[config.mk]
export PLATFORM = ihp-sg13g2
export DESIGN_NAME = vram_arbiter
export DESIGN_NICKNAME = d
export VERILOG_FILES = /design/src/rtl/vram_arbiter.sv
export SDC_FILE = /design/constraint.sdc
export NUM_CORES = 1
export LEC_CHECK = 0
export ABC_AREA = 1
export BUFFER_PORTS_ARGS = -buffer_cell sg13g2_buf_2
export CAP_MARGIN = 20
export CORE_ASPECT_RATIO = 1.2
export CORE_MARGIN = 20
export CORE_UTILIZATION = 40
export CTS_CLUSTER_SIZE = 4
export DETAILED_ROUTE_END_ITERATION = 12
export PLACE_DENSITY = 0.65
export SETUP_SLACK_MARGIN = 0.1
export SYNTH_ARGS = -nofsm -noshare
export SYNTH_HDL_FRONTEND = slang
export SYNTH_SLANG_ARGS = --single-unit
[constraint.sdc]
create_clock -name clock_i -period 1.7 [get_ports clock_i]
set_input_delay 0.085 -clock clock_i [delete_from_list [all_inputs] [get_ports clock_i]]
set_output_delay 0.085 -clock clock_i [all_outputs]
set_load 0.02 [all_outputs]
[src/rtl/vram_arbiter.sv]
// vram_arbiter: shares the VDC's single-port VRAM among render fetch, the CPU port and DMA,
// one access per enabled slot.
//
// Ports
//   clock_i, reset_ni        system clock, asynchronous active-low reset
//   clock_en_i               dot-clock enable; slot decisions happen only when high
//   render_*                 render read port (absolute priority, fixed one-slot latency)
//   cpu_*                    CPU read/write port; requests are 1-clock pulses
//   busy_n_o                 low while a CPU access is pending or in flight
//   dma_*                    DMA port; level request, round-robin with the CPU
//   vram_*                   registered VRAM macro interface; read data valid one slot later
//
// A grant made at slot N drives vram_* for slot N and retires at slot N+1. The next grant is
// decided in that same slot, so accesses pipeline at one per slot.

module vram_arbiter #(
   parameter int unsigned ADDR_W = 16,
   parameter int unsigned DATA_W = 16
) (
   input  logic              clock_i,
   input  logic              reset_ni,
   input  logic              clock_en_i,
   input  logic              render_req_i,
   input  logic [ADDR_W-1:0] render_addr_i,
   output logic              render_ack_o,
   output logic [DATA_W-1:0] render_data_o,
   input  logic              cpu_rd_req_i,
   input  logic              cpu_wr_req_i,
   input  logic [ADDR_W-1:0] cpu_addr_i,
   input  logic [DATA_W-1:0] cpu_wdata_i,
   output logic [DATA_W-1:0] cpu_rdata_o,
   output logic              cpu_done_o,
   output logic              cpu_overrun_o,
   output logic              busy_n_o,
   input  logic              dma_req_i,
   input  logic              dma_we_i,
   input  logic [ADDR_W-1:0] dma_addr_i,
   input  logic [DATA_W-1:0] dma_wdata_i,
   output logic              dma_ack_o,
   output logic [DATA_W-1:0] dma_rdata_o,
   output logic [ADDR_W-1:0] vram_addr_o,
   output logic              vram_we_o,
   output logic [DATA_W-1:0] vram_wdata_o,
   input  logic [DATA_W-1:0] vram_rdata_i
);

   // State names the access currently in flight on the VRAM bus.
   typedef enum logic [1:0] {StIdle, StGrantR, StGrantC, StGrantD} state_e;

   state_e              state_q, state_d;
   logic                rr_dma_q, rr_dma_d;      // 1: DMA wins the next CPU/DMA tie
   logic                cpu_pend_q, cpu_pend_d;  // set from request until cpu_done
   logic                cpu_we_q, cpu_we_d;
   logic [ADDR_W-1:0]   cpu_addr_q, cpu_addr_d;
   logic [DATA_W-1:0]   cpu_wdata_q, cpu_wdata_d;
   logic [DATA_W-1:0]   cpu_rdata_q, cpu_rdata_d;
   logic                cpu_done_q, cpu_done_d;
   logic                cpu_ovr_q, cpu_ovr_d;
   logic                dma_we_q, dma_we_d;      // direction of the DMA access in flight
   logic                dma_ack_q, dma_ack_d;
   logic [DATA_W-1:0]   dma_rdata_q, dma_rdata_d;
   logic                render_ack_q, render_ack_d;
   logic [DATA_W-1:0]   render_data_q, render_data_d;
   logic [ADDR_W-1:0]   vram_addr_q, vram_addr_d;
   logic                vram_we_q, vram_we_d;
   logic [DATA_W-1:0]   vram_wdata_q, vram_wdata_d;

   logic                cpu_elig, dma_elig;

   // A requester whose access is still in flight is not regranted until it has seen its
   // done/ack, so every retirement is visible before the next decision for it.
   assign cpu_elig = cpu_pend_q && (state_q != StGrantC);
   assign dma_elig = dma_req_i && (state_q != StGrantD);

   always_comb begin
      state_d       = state_q;
      rr_dma_d      = rr_dma_q;
      cpu_pend_d    = cpu_pend_q;
      cpu_we_d      = cpu_we_q;
      cpu_addr_d    = cpu_addr_q;
      cpu_wdata_d   = cpu_wdata_q;
      cpu_rdata_d   = cpu_rdata_q;
      cpu_done_d    = 1'b0;
      cpu_ovr_d     = 1'b0;
      dma_we_d      = dma_we_q;
      dma_ack_d     = 1'b0;
      dma_rdata_d   = dma_rdata_q;
      render_ack_d  = 1'b0;
      render_data_d = render_data_q;
      vram_addr_d   = vram_addr_q;
      vram_we_d     = 1'b0;
      vram_wdata_d  = vram_wdata_q;

      // CPU request capture runs every clock, independent of the slot enable.
      if (cpu_wr_req_i || cpu_rd_req_i) begin
         if (cpu_pend_q) begin
            cpu_ovr_d = 1'b1;
         end else begin
            cpu_pend_d  = 1'b1;
            cpu_we_d    = cpu_wr_req_i;
            cpu_addr_d  = cpu_addr_i;
            cpu_wdata_d = cpu_wdata_i;
            // Simultaneous read and write: the write is kept, the read is reported dropped.
            cpu_ovr_d   = cpu_wr_req_i && cpu_rd_req_i;
         end
      end

      if (clock_en_i) begin
         // Retire the access granted in the previous slot.
         unique case (state_q)
            StGrantR: begin
               render_ack_d  = 1'b1;
               render_data_d = vram_rdata_i;
            end
            StGrantC: begin
               cpu_done_d = 1'b1;
               cpu_pend_d = 1'b0;
               if (!cpu_we_q) cpu_rdata_d = vram_rdata_i;
            end
            StGrantD: begin
               dma_ack_d = 1'b1;
               if (!dma_we_q) dma_rdata_d = vram_rdata_i;
            end
            StIdle: ;
         endcase

         // Decide this slot's grant.
         if (render_req_i) begin
            state_d     = StGrantR;
            vram_addr_d = render_addr_i;
         end else if (cpu_elig && (!dma_elig || !rr_dma_q)) begin
            state_d      = StGrantC;
            vram_addr_d  = cpu_addr_q;
            vram_we_d    = cpu_we_q;
            vram_wdata_d = cpu_wdata_q;
            rr_dma_d     = 1'b1;
         end else if (dma_elig) begin
            state_d      = StGrantD;
            vram_addr_d  = dma_addr_i;
            vram_we_d    = dma_we_i;
            vram_wdata_d = dma_wdata_i;
            dma_we_d     = dma_we_i;
            rr_dma_d     = 1'b0;
         end else begin
            state_d = StIdle;
         end
      end
   end

   always_ff @(posedge clock_i or negedge reset_ni) begin
      if (!reset_ni) begin
         state_q       <= StIdle;
         rr_dma_q      <= 1'b0;
         cpu_pend_q    <= 1'b0;
         cpu_we_q      <= 1'b0;
         cpu_addr_q    <= '0;
         cpu_wdata_q   <= '0;
         cpu_rdata_q   <= '0;
         cpu_done_q    <= 1'b0;
         cpu_ovr_q     <= 1'b0;
         dma_we_q      <= 1'b0;
         dma_ack_q     <= 1'b0;
         dma_rdata_q   <= '0;
         render_ack_q  <= 1'b0;
         render_data_q <= '0;
         vram_addr_q   <= '0;
         vram_we_q     <= 1'b0;
         vram_wdata_q  <= '0;
      end else begin
         state_q       <= state_d;
         rr_dma_q      <= rr_dma_d;
         cpu_pend_q    <= cpu_pend_d;
         cpu_we_q      <= cpu_we_d;
         cpu_addr_q    <= cpu_addr_d;
         cpu_wdata_q   <= cpu_wdata_d;
         cpu_rdata_q   <= cpu_rdata_d;
         cpu_done_q    <= cpu_done_d;
         cpu_ovr_q     <= cpu_ovr_d;
         dma_we_q      <= dma_we_d;
         dma_ack_q     <= dma_ack_d;
         dma_rdata_q   <= dma_rdata_d;
         render_ack_q  <= render_ack_d;
         render_data_q <= render_data_d;
         vram_addr_q   <= vram_addr_d;
         vram_we_q     <= vram_we_d;
         vram_wdata_q  <= vram_wdata_d;
      end
   end

   assign render_ack_o  = render_ack_q;
   assign render_data_o = render_data_q;
   assign cpu_rdata_o   = cpu_rdata_q;
   assign cpu_done_o    = cpu_done_q;
   assign cpu_overrun_o = cpu_ovr_q;
   assign busy_n_o      = ~cpu_pend_q;
   assign dma_ack_o     = dma_ack_q;
   assign dma_rdata_o   = dma_rdata_q;
   assign vram_addr_o   = vram_addr_q;
   assign vram_we_o     = vram_we_q;
   assign vram_wdata_o  = vram_wdata_q;

endmodule

==> results of run 1 <==
-- cells in the mapped netlist --
master	n
nand3b_1	1
a22oi_1	1
dfrbpq_1	123
a21o_1	1
nand2_1	109
nand3_1	35
buf_4	4
buf_8	3
a21oi_2	2
o21ai_1	35
inv_8	1
mux2_1	32
inv_4	4
a21oi_1	50
nand2_2	14
nand2b_2	1
nor2_1	68
buf_2	14
nand2b_1	1
buf_1	8
nor2_2	2
inv_1	19
buf_16	2
nor3_2	1
-- state kept, by name, indices dropped and copies added (netlist names) --
register       flops
render_ack_o       1
dma_we_q           1
dma_ack_o          1
vram_we_o          1
cpu_rdata_o       16
cpu_addr_q        16
vram_addr_o       16
render_data_o     16
cpu_overrun_o      1
dma_rdata_o       16
cpu_wdata_q       16
state_q            2
cpu_we_q           1
vram_wdata_o      16
rr_dma_q           1
cpu_done_o         1
cpu_pend_q         1
-- per-stage QoR --
step | area, um^2 | power [uW] | instances | setup WS (ns)
floorplan | 9830 | 6610 | 531 | 0.749
global placement | 11600 | 7410 | 753 | 0.497
detailed placement | 11600 | 7460 | 753 | 0.439
CTS | 14700 | 11500 | 904 | 0.138
global route | 14800 | 11900 | 908 | 0.0797
finish | 14800 | 11500 | 908 | 0.188
-- worst paths after layout --
kind	from	endpoint	slack, ns	cells past startpoint
worst min-delay path	dma_addr_i[7]	vram_addr_o[7]	0.01	5
worst max register to register	state_q[0]	vram_addr_o[9]	0.19	11
worst min register to register	rr_dma_q	rr_dma_q	0.28	2
max in group asynchronous	reset_ni	vram_addr_o[8]	0.88	4
min in group asynchronous	reset_ni	cpu_addr_q[12]	0.33	2
worst max-delay path	state_q[0]	vram_addr_o[9]	0.19	11
-- critical path: stages, from the launching register on --
cell           delay, ns
dfrbpq_1            0.22
inv_4               0.05
nand2_1             0.06
nand2_2             0.07
nand3_1             0.06
nand2_2             0.11
buf_2               0.12
buf_2               0.11
nor2_1              0.09
nand2_1             0.06
dlygate4sd3_1       0.38
nand2_1             0.04
-- cell type report --
class / count / share of cell area (%)
sequential: 123 / 40.8
timing repair buffer: 354 / 25.8
multi-input combinational: 353 / 21.9
clock buffer: 49 / 10.2
inverter: 24 / 1.12
clock inverter: 5 / 0.184
-- cells by family (layout without fill, tap and decap cells) --
logic type,Yosys count,in the layout,synth area share (%)
buffers and inverters,55,432,5.80
AO/OA/AOI/OAI,89,89,8.38
multiplexers,32,32,5.91
AND/OR/NAND/NOR,232,232,18.6
flip-flops,123,123,61.3
-- power groups by stage --
stage / sequential (uW) / clock (uW) / combinational (uW)
2_1_floorplan: 5800 / 0 / 806
3_3_place_gp: 5530 / 0 / 1880
3_5_place_dp: 5550 / 0 / 1910
4_1_cts: 5530 / 3910 / 2070
5_1_grt: 5610 / 4070 / 2270
6_report: 5530 / 3870 / 2080
-- what timing repair did --
item                                    4_1_cts  5_1_grt
hold endpoints to repair                    120        0
gates resized for setup                       0        7
endpoints found under the setup margin        0       10
hold buffers                                 97        0
setup buffers                                 0        4
-- metal layers --
metal / share of wire (%) / up-vias / GRT usage, %
Metal1: - / 2598 / -
Metal2: 52 / 2270 / 21.2
Metal3: 46 / 96 / 13.6
Metal4: 2.2 / 0 / 0.0578
Metal5: 0 / - / 0
==> summary.md, run 1 <==
| Metric | Value |
|---|---|
| Syn Nets | 635 |
| Outcome | complete, but fails checks |
| I/O Buffers | 189 |
| Crit-path max FO | 7 |
| Count of unique library cells instantiated by Yosys | 24 |
| GRT Resource Usage Total | 8.51% |
| Internal power | 8930 uW |
| DR WL Metal4 | 554 um |
| CP endpoint kind | flip-flop |
| VDD IR max | 9.07 mV |
| CTS buffer count | 49 |
| Setup TNS | 0 ns |
| H-tree depth | 5 |
| Num rows | 44 |
| Most frequent cells in the layout | 198 x buf_2, 123 x dfrbpq_1, 108 x nand2_1 |
| Syn Inst Count | 531 |
| Util after Layout | 62.3% |
| Cell taking the most area after synthesis | dfrbpq_1 |
| Fillers | 1144 |
| Ys Warns | 1 |
| TritonRoute pass-1 iters | 4 |
| Max-slew headroom | 83.6% |
| Switching Share | 22.2% |
| Slew Limit Fails | 0 |
| WL Metal2 | 12800 um |
| Failing checks | max-fanout violations |
| Die Y | 212 um |
| Share of cells above drive strength 1 | 30.1% |
| Vias in the first global route | 5215 |
| Worst-skew pair later-pin latency | 0.36 ns |
| Metal3 Wirelength | 11200 um |
| Core area | 0.0237 mm^2 |
| Setup crit start kind | flip-flop |
| Die width | 183 um |
| Seq pwr share | 48.2% |
| Final hold violations | 0 |
| Initial antenna violation count | 0 |
| # diodes | 0 |
| HPWL after DPL | 18400 um |
| Mapped Avg Cell Area | 18.5 um^2 |
| GRT overflow | 0 |
| Commonest non-fill, non-tap cell in the layout | buf_2 |
| Hold Slack | 0.0125 ns |
| Post-Synthesis Cell Area | 0.00983 mm^2 |
| Power share of the clock group | 33.7% |
| PwrDens | 778 mW/mm^2 |
| Via count | 4964 |
| Final worst path period share | 89.0% |
| Final wirelength | 24600 um |
| RSZ-0062 raised after global routing | false |
| Switching power | 2550 uW |
| # Max-Cap Violations | 0 |
| Tap Cells | 0 |
| Worst-Margin Slew | 0.412 ns |
| CTS clock-pin slew for the worst setup and hold paths | 0.02 ns |
| Detail Route Antenna Nets | 0 |
| Clk_skew | 0.00466 ns |
| IO Pins | 190 |
| Comb power frac | 18.1% |
| Max-fanout violation count | 1 |
| Final setup violating endpoints | 0 |
| Final RePlAce weighted congestion | 0.598 |
| FMAX | 661 MHz |
| Clk root buf | buf_8 |
| Iter 0 DRT Violations | 183 |
| First-pass GRT wire length | 37200 um |
| Multi-input logic area | 0.00324 mm^2 |
| Synth top area share | 61.3% |
| Reg area | 0.00603 mm^2 |
| Drt drc | 0 |
| Die footprint | 0.0388 mm^2 |
| Pleak | 0.703 uW |
| Vias per inst | 5.47 |
| P&R area growth vs syn | 50.2% |
| Clock Sinks | 123 |
| Seq/Total Area, Yosys | 61.3% |
| Synth Register Bits | 123 |
| Minimum clock period | 1.51 ns |
| TritonCTS clock tree | done |
| CTS max path bufs | 3 |
| Synth area leaders | dfrbpq_1 61%, nand2_1 8.0%, mux2_1 5.9% |
| Worst Path Required | 1.94 ns |
| Initial Util | 41.5% |
| Routed WL per cell | 27.1 um |
| Largest net degree at the start of global routing | 17 |
| Nets | 1009 |
| HP Class | input pin to flip-flop |
| WS Path Type | flip-flop to flip-flop |
| Worst Path Arrival | 1.75 ns |
No activity file was read; power rests on OpenSTA's default activity.
==> inputs of run 2 (changes only) <==
--- a/config.mk
+++ b/config.mk
@@ -11,6 +11,7 @@
 export CORE_ASPECT_RATIO = 1.2
 export CORE_MARGIN = 20
 export CORE_UTILIZATION = 40
+export CTS_BUF_LIST = sg13g2_buf_2
 export CTS_CLUSTER_SIZE = 4
 export DETAILED_ROUTE_END_ITERATION = 12
 export PLACE_DENSITY = 0.65
==> run 2 against run 1 <==
Against the previous run: the run still ends with max-fanout violations unresolved; wire length about the same; sequential share of layout area increased by 2.7 points; total power decreased by 22%; first-iteration DRC count increased by 2.7%; cell area decreased by 6.1%; clock skew increased by 0.011 ns.
==> summary.md, run 2 (same netlist as run 1, synthesis figures left out) <==
| Metric | Value |
|---|---|
| Outcome | complete, but fails checks |
| Iter 0 DRT Violations | 188 (+2.7%) |
| R2r setup slk | 0.18 ns (about the same) |
| PwrDens | 643 mW/mm^2 (-17%) |
| Worst Path Required | 1.99 ns (+0.05 ns) |
| CTS max path bufs | 3 (unchanged) |
| Worst-Margin Slew | 0.422 ns (+0.00973 ns) |
| Setup crit start kind | flip-flop |
| Largest net degree at the start of global routing | 17 (unchanged) |
| Routed WL per cell | 26.8 um (-1.1%) |
| Hold EP | cpu_addr_q[3] |
| H-tree depth | 5 (unchanged) |
| Die Y | 212 um (unchanged) |
| Final hold violations | 0 (unchanged) |
| TritonCTS clock tree | done |
| Num rows | 44 (unchanged) |
| Slew Limit Fails | 0 (unchanged) |
| Drt drc | 0 (unchanged) |
| Setup TNS | 0 ns (unchanged) |
| Critical Path Slowest Stage Cell | dlygate4sd3_1 |
| Pleak | 0.725 uW (+3.1%) |
| Reg2reg path depth | 9 (-2) |
| Via count | 4933 (-0.62%) |
| Share of cells above drive strength 1 | 29.8% (-0.22 points) |
| Final wirelength | 24600 um (about the same) |
| Vias per inst | 5.37 (-1.7%) |
| Nets | 1019 (+0.99%) |
| Detail Route Antenna Nets | 0 (unchanged) |
| HPWL after DPL | 18400 um (unchanged) |
| GRT overflow | 0 (unchanged) |
| Crit-path max FO | 8 (+1) |
| Final setup violating endpoints | 0 (unchanged) |
| Start point of the worst hold path | cpu_addr_i[3] |
| Seq pwr share | 61.7% (+13 points) |
| Clk_skew | 0.0152 ns (+0.0105 ns) |
| Worst-skew pair later-pin latency | 0.41 ns (+0.05 ns) |
| Metal3 Wirelength | 11100 um (-1.1%) |
| CTS clock-pin slew for the worst setup and hold paths | 0.05 ns (+0.03 ns) |
| HP Class | input pin to flip-flop |
| Power share of the clock group | 14.7% (-19 points) |
| Clk root buf | buf_2 |
| CTS buffer count | 49 (unchanged) |
| Switching Share | 24.7% (+2.5 points) |
| I/O Buffers | 189 (unchanged) |
| Fillers | 1221 (+6.7%) |
| Die footprint | 0.0388 mm^2 (unchanged) |
| RSZ-0062 raised after global routing | true |
| Commonest non-fill, non-tap cell in the layout | buf_2 |
| # diodes | 0 (unchanged) |
| P&R area growth vs syn | 41.1% |
| Max-fanout violation count | 1 (unchanged) |
| Util after Layout | 58.5% (-3.8 points) |
| Hold path depth | 3 (-2) |
| Max-slew headroom | 83.2% (-0.39 points) |
| RR Startpoint | cpu_pend_q |
| GRT Resource Usage Total | 8.45% (-0.056 points) |
| Worst Path Arrival | 1.81 ns (+0.06 ns) |
| IO Pins | 190 (unchanged) |
| Vias in the first global route | 5206 (-0.17%) |
| First-pass GRT wire length | 37100 um (-0.27%) |
| Initial antenna violation count | 0 (unchanged) |
| Tap Cells | 0 (unchanged) |
| VDD IR max | 7.16 mV (-21%) |
| Comb power frac | 23.6% (+5.5 points) |
| Initial Util | 41.5% (unchanged) |
| WS Path Type | flip-flop to flip-flop |
| Switching power | 2200 uW (-14%) |
| Final RePlAce weighted congestion | 0.598 (unchanged) |
| CP endpoint kind | flip-flop |
| CP bufs+invs | 4 (unchanged) |
| WL Metal2 | 13100 um (+2.2%) |
| Die width | 183 um (unchanged) |
| Internal power | 6710 uW (-25%) |
| Clock Sinks | 123 (unchanged) |
| FF-to-FF End | vram_addr_o[0] |
| Max incr delay on CP | 0.39 ns (about the same) |
| Most frequent cells in the layout | 247 x buf_2, 121 x dfrbpq_1, 109 x nand2_1 |
| DR WL Metal4 | 398 um (-28%) |
| TritonRoute pass-1 iters | 4 (unchanged) |
| FMAX | 658 MHz (-0.49%) |
| Worst-path cell chain | inv_4 -> a21oi_2 -> buf_1 -> buf_2 -> nand3_1 -> nand3_1 -> nand2_1 -> dlygate4sd3_1 -> nand2_1 |
| Failing checks | max-fanout violations |
| Minimum clock period | 1.52 ns (+0.00752 ns) |
| Delay-heaviest family, CP | buffers and inverters |
| Final worst path period share | 89.4% (+0.44 points) |
| Core area | 0.0237 mm^2 (unchanged) |
| # Max-Cap Violations | 0 (unchanged) |
## run 2: metrics by stage
step           cell area, um^2  std cells  power [uW]  hold slack [ns]  worst slack [ns]
4_1_cts                  13800        913        8920          0.00698             0.108
6_report                 13900        918        8910            0.233             0.180
3_3_place_gp             11600        753        7410            0.270             0.497
2_1_floorplan             9830        531        6610            0.182             0.749
5_1_grt                  13900        918        9340            0.162            0.0922
3_5_place_dp             11600        753        7460            0.274             0.439
## run 2: repair_timing
action / CTS / global route
hold buffers: 106 / 1
resized for setup: 0 / 8
setup buffers: 0 / 4
hold endpoints to repair: 122 / 1
endpoints found under the setup margin: 0 / 15
## run 2: area by class of cell
type / count / area (um^2) / area share (%)
clock buffers: 49 / 445 / 3.20
clock inverters: 5 / 27.2 / 0.196
inverters: 24 / 165 / 1.19
multi-input cells: 353 / 3230 / 23.3
flip-flops and latches: 123 / 6030 / 43.5
repair buffers: 364 / 3970 / 28.6
## run 2: power by group through the flow
stage | clock network, uW | logic [uW] | registers [uW]
after detailed placement | 0 | 1910 | 5550
final | 1310 | 2100 | 5500
after global routing | 1480 | 2290 | 5580
after floorplan | 0 | 806 | 5800
after global placement | 0 | 1880 | 5530
after CTS | 1320 | 2100 | 5510
## run 2: routing by layer
layer   global-route usage [%]  share of wire, %  vias up
Metal1                       -                 -     2605
Metal2                    21.1                53     2256
Metal3                    13.5                45       72
Metal4                  0.0462               1.6        0
Metal5                       0                 0        -
## run 2: worst max-delay path by stage
stage                    start              end  slack, ns  cells past startpoint
global placement    cpu_pend_q    cpu_addr_q[6]       0.50                      3
floorplan           state_q[1]  vram_addr_o[12]       0.75                     10
global route        cpu_pend_q   vram_addr_o[0]       0.09                      9
detailed placement  cpu_pend_q    cpu_addr_q[8]       0.44                      3
CTS                 state_q[1]  vram_addr_o[10]       0.11                      9
finish              cpu_pend_q   vram_addr_o[0]       0.18                      9
## run 2: tightest hold or removal path, delay by kind of cell
family / cells / cell delay, ns
buf+inv: 2 / 0.42
mux: 1 / 0.08
==> inputs of run 3 (changes only) <==
--- a/config.mk
+++ b/config.mk
@@ -10,11 +10,11 @@
 export CAP_MARGIN = 20
 export CORE_ASPECT_RATIO = 1.2
 export CORE_MARGIN = 20
-export CORE_UTILIZATION = 40
+export CORE_UTILIZATION = 51
 export CTS_BUF_LIST = sg13g2_buf_2
 export CTS_CLUSTER_SIZE = 4
 export DETAILED_ROUTE_END_ITERATION = 12
-export PLACE_DENSITY = 0.65
+export PLACE_DENSITY = 0.81
 export SETUP_SLACK_MARGIN = 0.1
 export SYNTH_ARGS = -nofsm -noshare
 export SYNTH_HDL_FRONTEND = slang
==> run 3 against run 2 <==
Against the previous run: the flow still finishes with violations (max-fanout violations); count of clock-buffer cells in the layout is the same; flip-flop and latch count is the same; wire length grew 14%; register-to-register slack lost 0.04 ns; largest cell class unchanged; final cell count grew 0.65%; utilization grew 16 points; largest power group unchanged; clock skew grew 0.0099 ns; critical path depth grew 2; worst hold slack lost 0.0021 ns; clock power is essentially flat; setup slack lost 0.085 ns; sequential power grew 0.7%.
==> summary.md, run 3 (same netlist as run 1, synthesis figures left out) <==
| Metric | Value |
|---|---|
| Critical Path Slowest Stage Cell | dlygate4sd3_1 |
| Most frequent cells in the layout | 243 x buf_2, 122 x dfrbpq_1, 108 x nand2_1 |
| First-pass GRT wire length | 40800 um (+10%) |
| WS Path Type | input pin to flip-flop |
| PwrDens | 651 mW/mm^2 (+1.3%) |
| Delay-heaviest family, CP | buffers and inverters |
| Vias per inst | 5.91 (+10%) |
| Commonest non-fill, non-tap cell in the layout | buf_2 |
| GRT overflow | 0 (unchanged) |
| Non-Filler Instances | 924 (+0.65%) |
| P&R area growth vs syn | 41.6% |
| Worst-path cell chain | dlygate4sd3_1 -> buf_2 -> inv_1 -> buf_1 -> buf_1 -> buf_1 -> nor2_1 -> nor2_1 -> nand2_1 -> dlygate4sd3_1 -> nand2_1 |
| Pleak | 0.426 uW (-41%) |
| Detail Route Antenna Nets | 0 (unchanged) |
| Largest net degree at the start of global routing | 17 (unchanged) |
| Final hold violations | 0 (unchanged) |
| Reg2reg path depth | 9 (unchanged) |
| Drt drc | 0 (unchanged) |
| TritonCTS clock tree | done |
| CTS buffer count | 49 (unchanged) |
| Final worst path period share | 94.4% (+5.0 points) |
| Die footprint | 0.0320 mm^2 (-17%) |
| Initial antenna violation count | 0 (unchanged) |
| Num rows | 39 (-11%) |
| Die width | 167 um (-8.9%) |
| Outcome | complete, but fails checks |
| Clk root buf | buf_2 |
| IO Pins | 190 (unchanged) |
| RSZ-0062 raised after global routing | true |
| HP Class | input pin to flip-flop |
| Hold path depth | 3 (unchanged) |
| Setup crit start kind | input pin |
| FMAX | 623 MHz (-5.3%) |
| VDD IR max | 9.83 mV (+37%) |
| Via count | 5464 (+11%) |
| # diodes | 0 (unchanged) |
| Slew Limit Fails | 0 (unchanged) |
| Worst-Margin Slew | 0.456 ns (+0.0346 ns) |
| Vias in the first global route | 5462 (+4.9%) |
| I/O Buffers | 189 (unchanged) |
| CTS clock-pin slew for the worst setup and hold paths | 0.06 ns (about the same) |
| Initial Util | 52.8% (+11 points) |
| Share of cells above drive strength 1 | 29.5% (-0.30 points) |
| H-tree depth | 5 (unchanged) |
| Final RePlAce weighted congestion | 0.634 (+5.9%) |
| Placed inst area | 0.0116 mm^2 (+0.28%) |
| Nets | 1025 (+0.59%) |
| Fillers | 714 (-42%) |
| Post-route cell area | 0.0139 mm^2 (+0.30%) |
| Max-fanout violation count | 1 (unchanged) |
| Routed WL per cell | 30.4 um (+13%) |
| Core area | 0.0186 mm^2 (-22%) |
| Failing checks | max-fanout violations |
| Clock Sinks | 123 (unchanged) |
| TritonRoute pass-1 iters | 4 (unchanged) |
| Final setup violating endpoints | 0 (unchanged) |
| CP endpoint kind | flip-flop |
| CP bufs+invs | 7 (+3) |
| Crit-path max FO | 8 (unchanged) |
| Minimum clock period | 1.60 ns (+0.0851 ns) |
| Iter 0 DRT Violations | 368 (+96%) |
| Max-slew headroom | 81.8% (-1.4 points) |
| HPWL after DPL | 18700 um (+1.7%) |
| Dpl cells | 756 (+0.40%) |
| Worst-skew pair later-pin latency | 0.42 ns (about the same) |
| Worst Path Required | 1.99 ns (about the same) |
| Worst path depth | 11 (+2) |
| # Max-Cap Violations | 0 (unchanged) |
| Tap Cells | 0 (unchanged) |
| CTS max path bufs | 3 (unchanged) |
| Worst Path Arrival | 1.90 ns (+0.09 ns) |
| Final wirelength | 28100 um (+14%) |
| Clk_skew | 0.0251 ns (+0.00994 ns) |
| Die Y | 192 um (-9.3%) |
| Max incr delay on CP | 0.39 ns (about the same) |
| Reg area | 0.00603 mm^2 (about the same) |
| GRT Resource Usage Total | 11.5% (+3.0 points) |
| Setup TNS | 0 ns (unchanged) |
| Most frequent CP cell | buf_1 |
| Multi-input logic area | 0.00324 mm^2 (+0.11%) |
[run 3: cell count changes in the layout (fill, tap and decap cells not counted), sizes merged]
| cell | change |
|---|---|
| buf | +8 |
| dlygate4sd3 | -2 |
[run 3: power breakdown]
group	total, uW	internal (uW)	switching (uW)
Clock	1320	573	751
Sequential	5540	5150	388
Combinational	2200	994	1200
Total	9060	6720	2340
[run 3: final timing paths]
check	startpoint	to	slack, ns
worst min register to register	dma_rdata_o[0]	dma_rdata_o[0]	0.29
min in group asynchronous	reset_ni	vram_addr_o[8]	0.30
max in group asynchronous	reset_ni	vram_wdata_o[15]	0.83
worst min-delay path	cpu_addr_i[10]	cpu_addr_q[10]	0.23
worst max register to register	cpu_pend_q	vram_addr_o[8]	0.14
worst max-delay path	render_req_i	vram_addr_o[8]	0.1
[run 3: what timing repair did]
item	CTS	global route
setup endpoints to repair	0	14
setup buffers	0	9
endpoints found under the hold margin	123	2
gates resized for setup	0	8
hold buffers	104	1
[run 3: worst min-delay path: stages]
cell and delay (ns):
dlygate4sd3_1 0.35, buf_2 0.07, mux2_1 0.09
[run 3: layer usage]
metal	global-route usage, %	wire length [um]	up-vias	share of wire, %
Metal1	-	-	2625	-
Metal2	30.9	14600	2561	52
Metal3	16.5	11700	276	42
Metal4	0.415	1730	2	6.2
Metal5	0	5	-	0.018
[run 3: cell type report]
cell class | count | area share, %
flip-flops and latches | 123 | 43.3
repair buffers | 370 | 28.8
multi-input cells | 353 | 23.3
clock buffers | 49 | 3.20
inverters | 24 | 1.19
clock inverters | 5 | 0.196
[run 3: metrics by stage]
stage | setup WS, ns | utilization [%] | hold WS [ns] | power, uW
after CTS | 0.121 | 74.2 | 0.0210 | 8930
final | 0.0952 | 74.8 | 0.231 | 9060
after global routing | 0.0684 | 74.8 | 0.168 | 9420
after floorplan | 0.749 | - | 0.182 | 6610
after detailed placement | 0.392 | 62.6 | 0.274 | 7490
after global placement | 0.522 | 62.6 | 0.270 | 7380
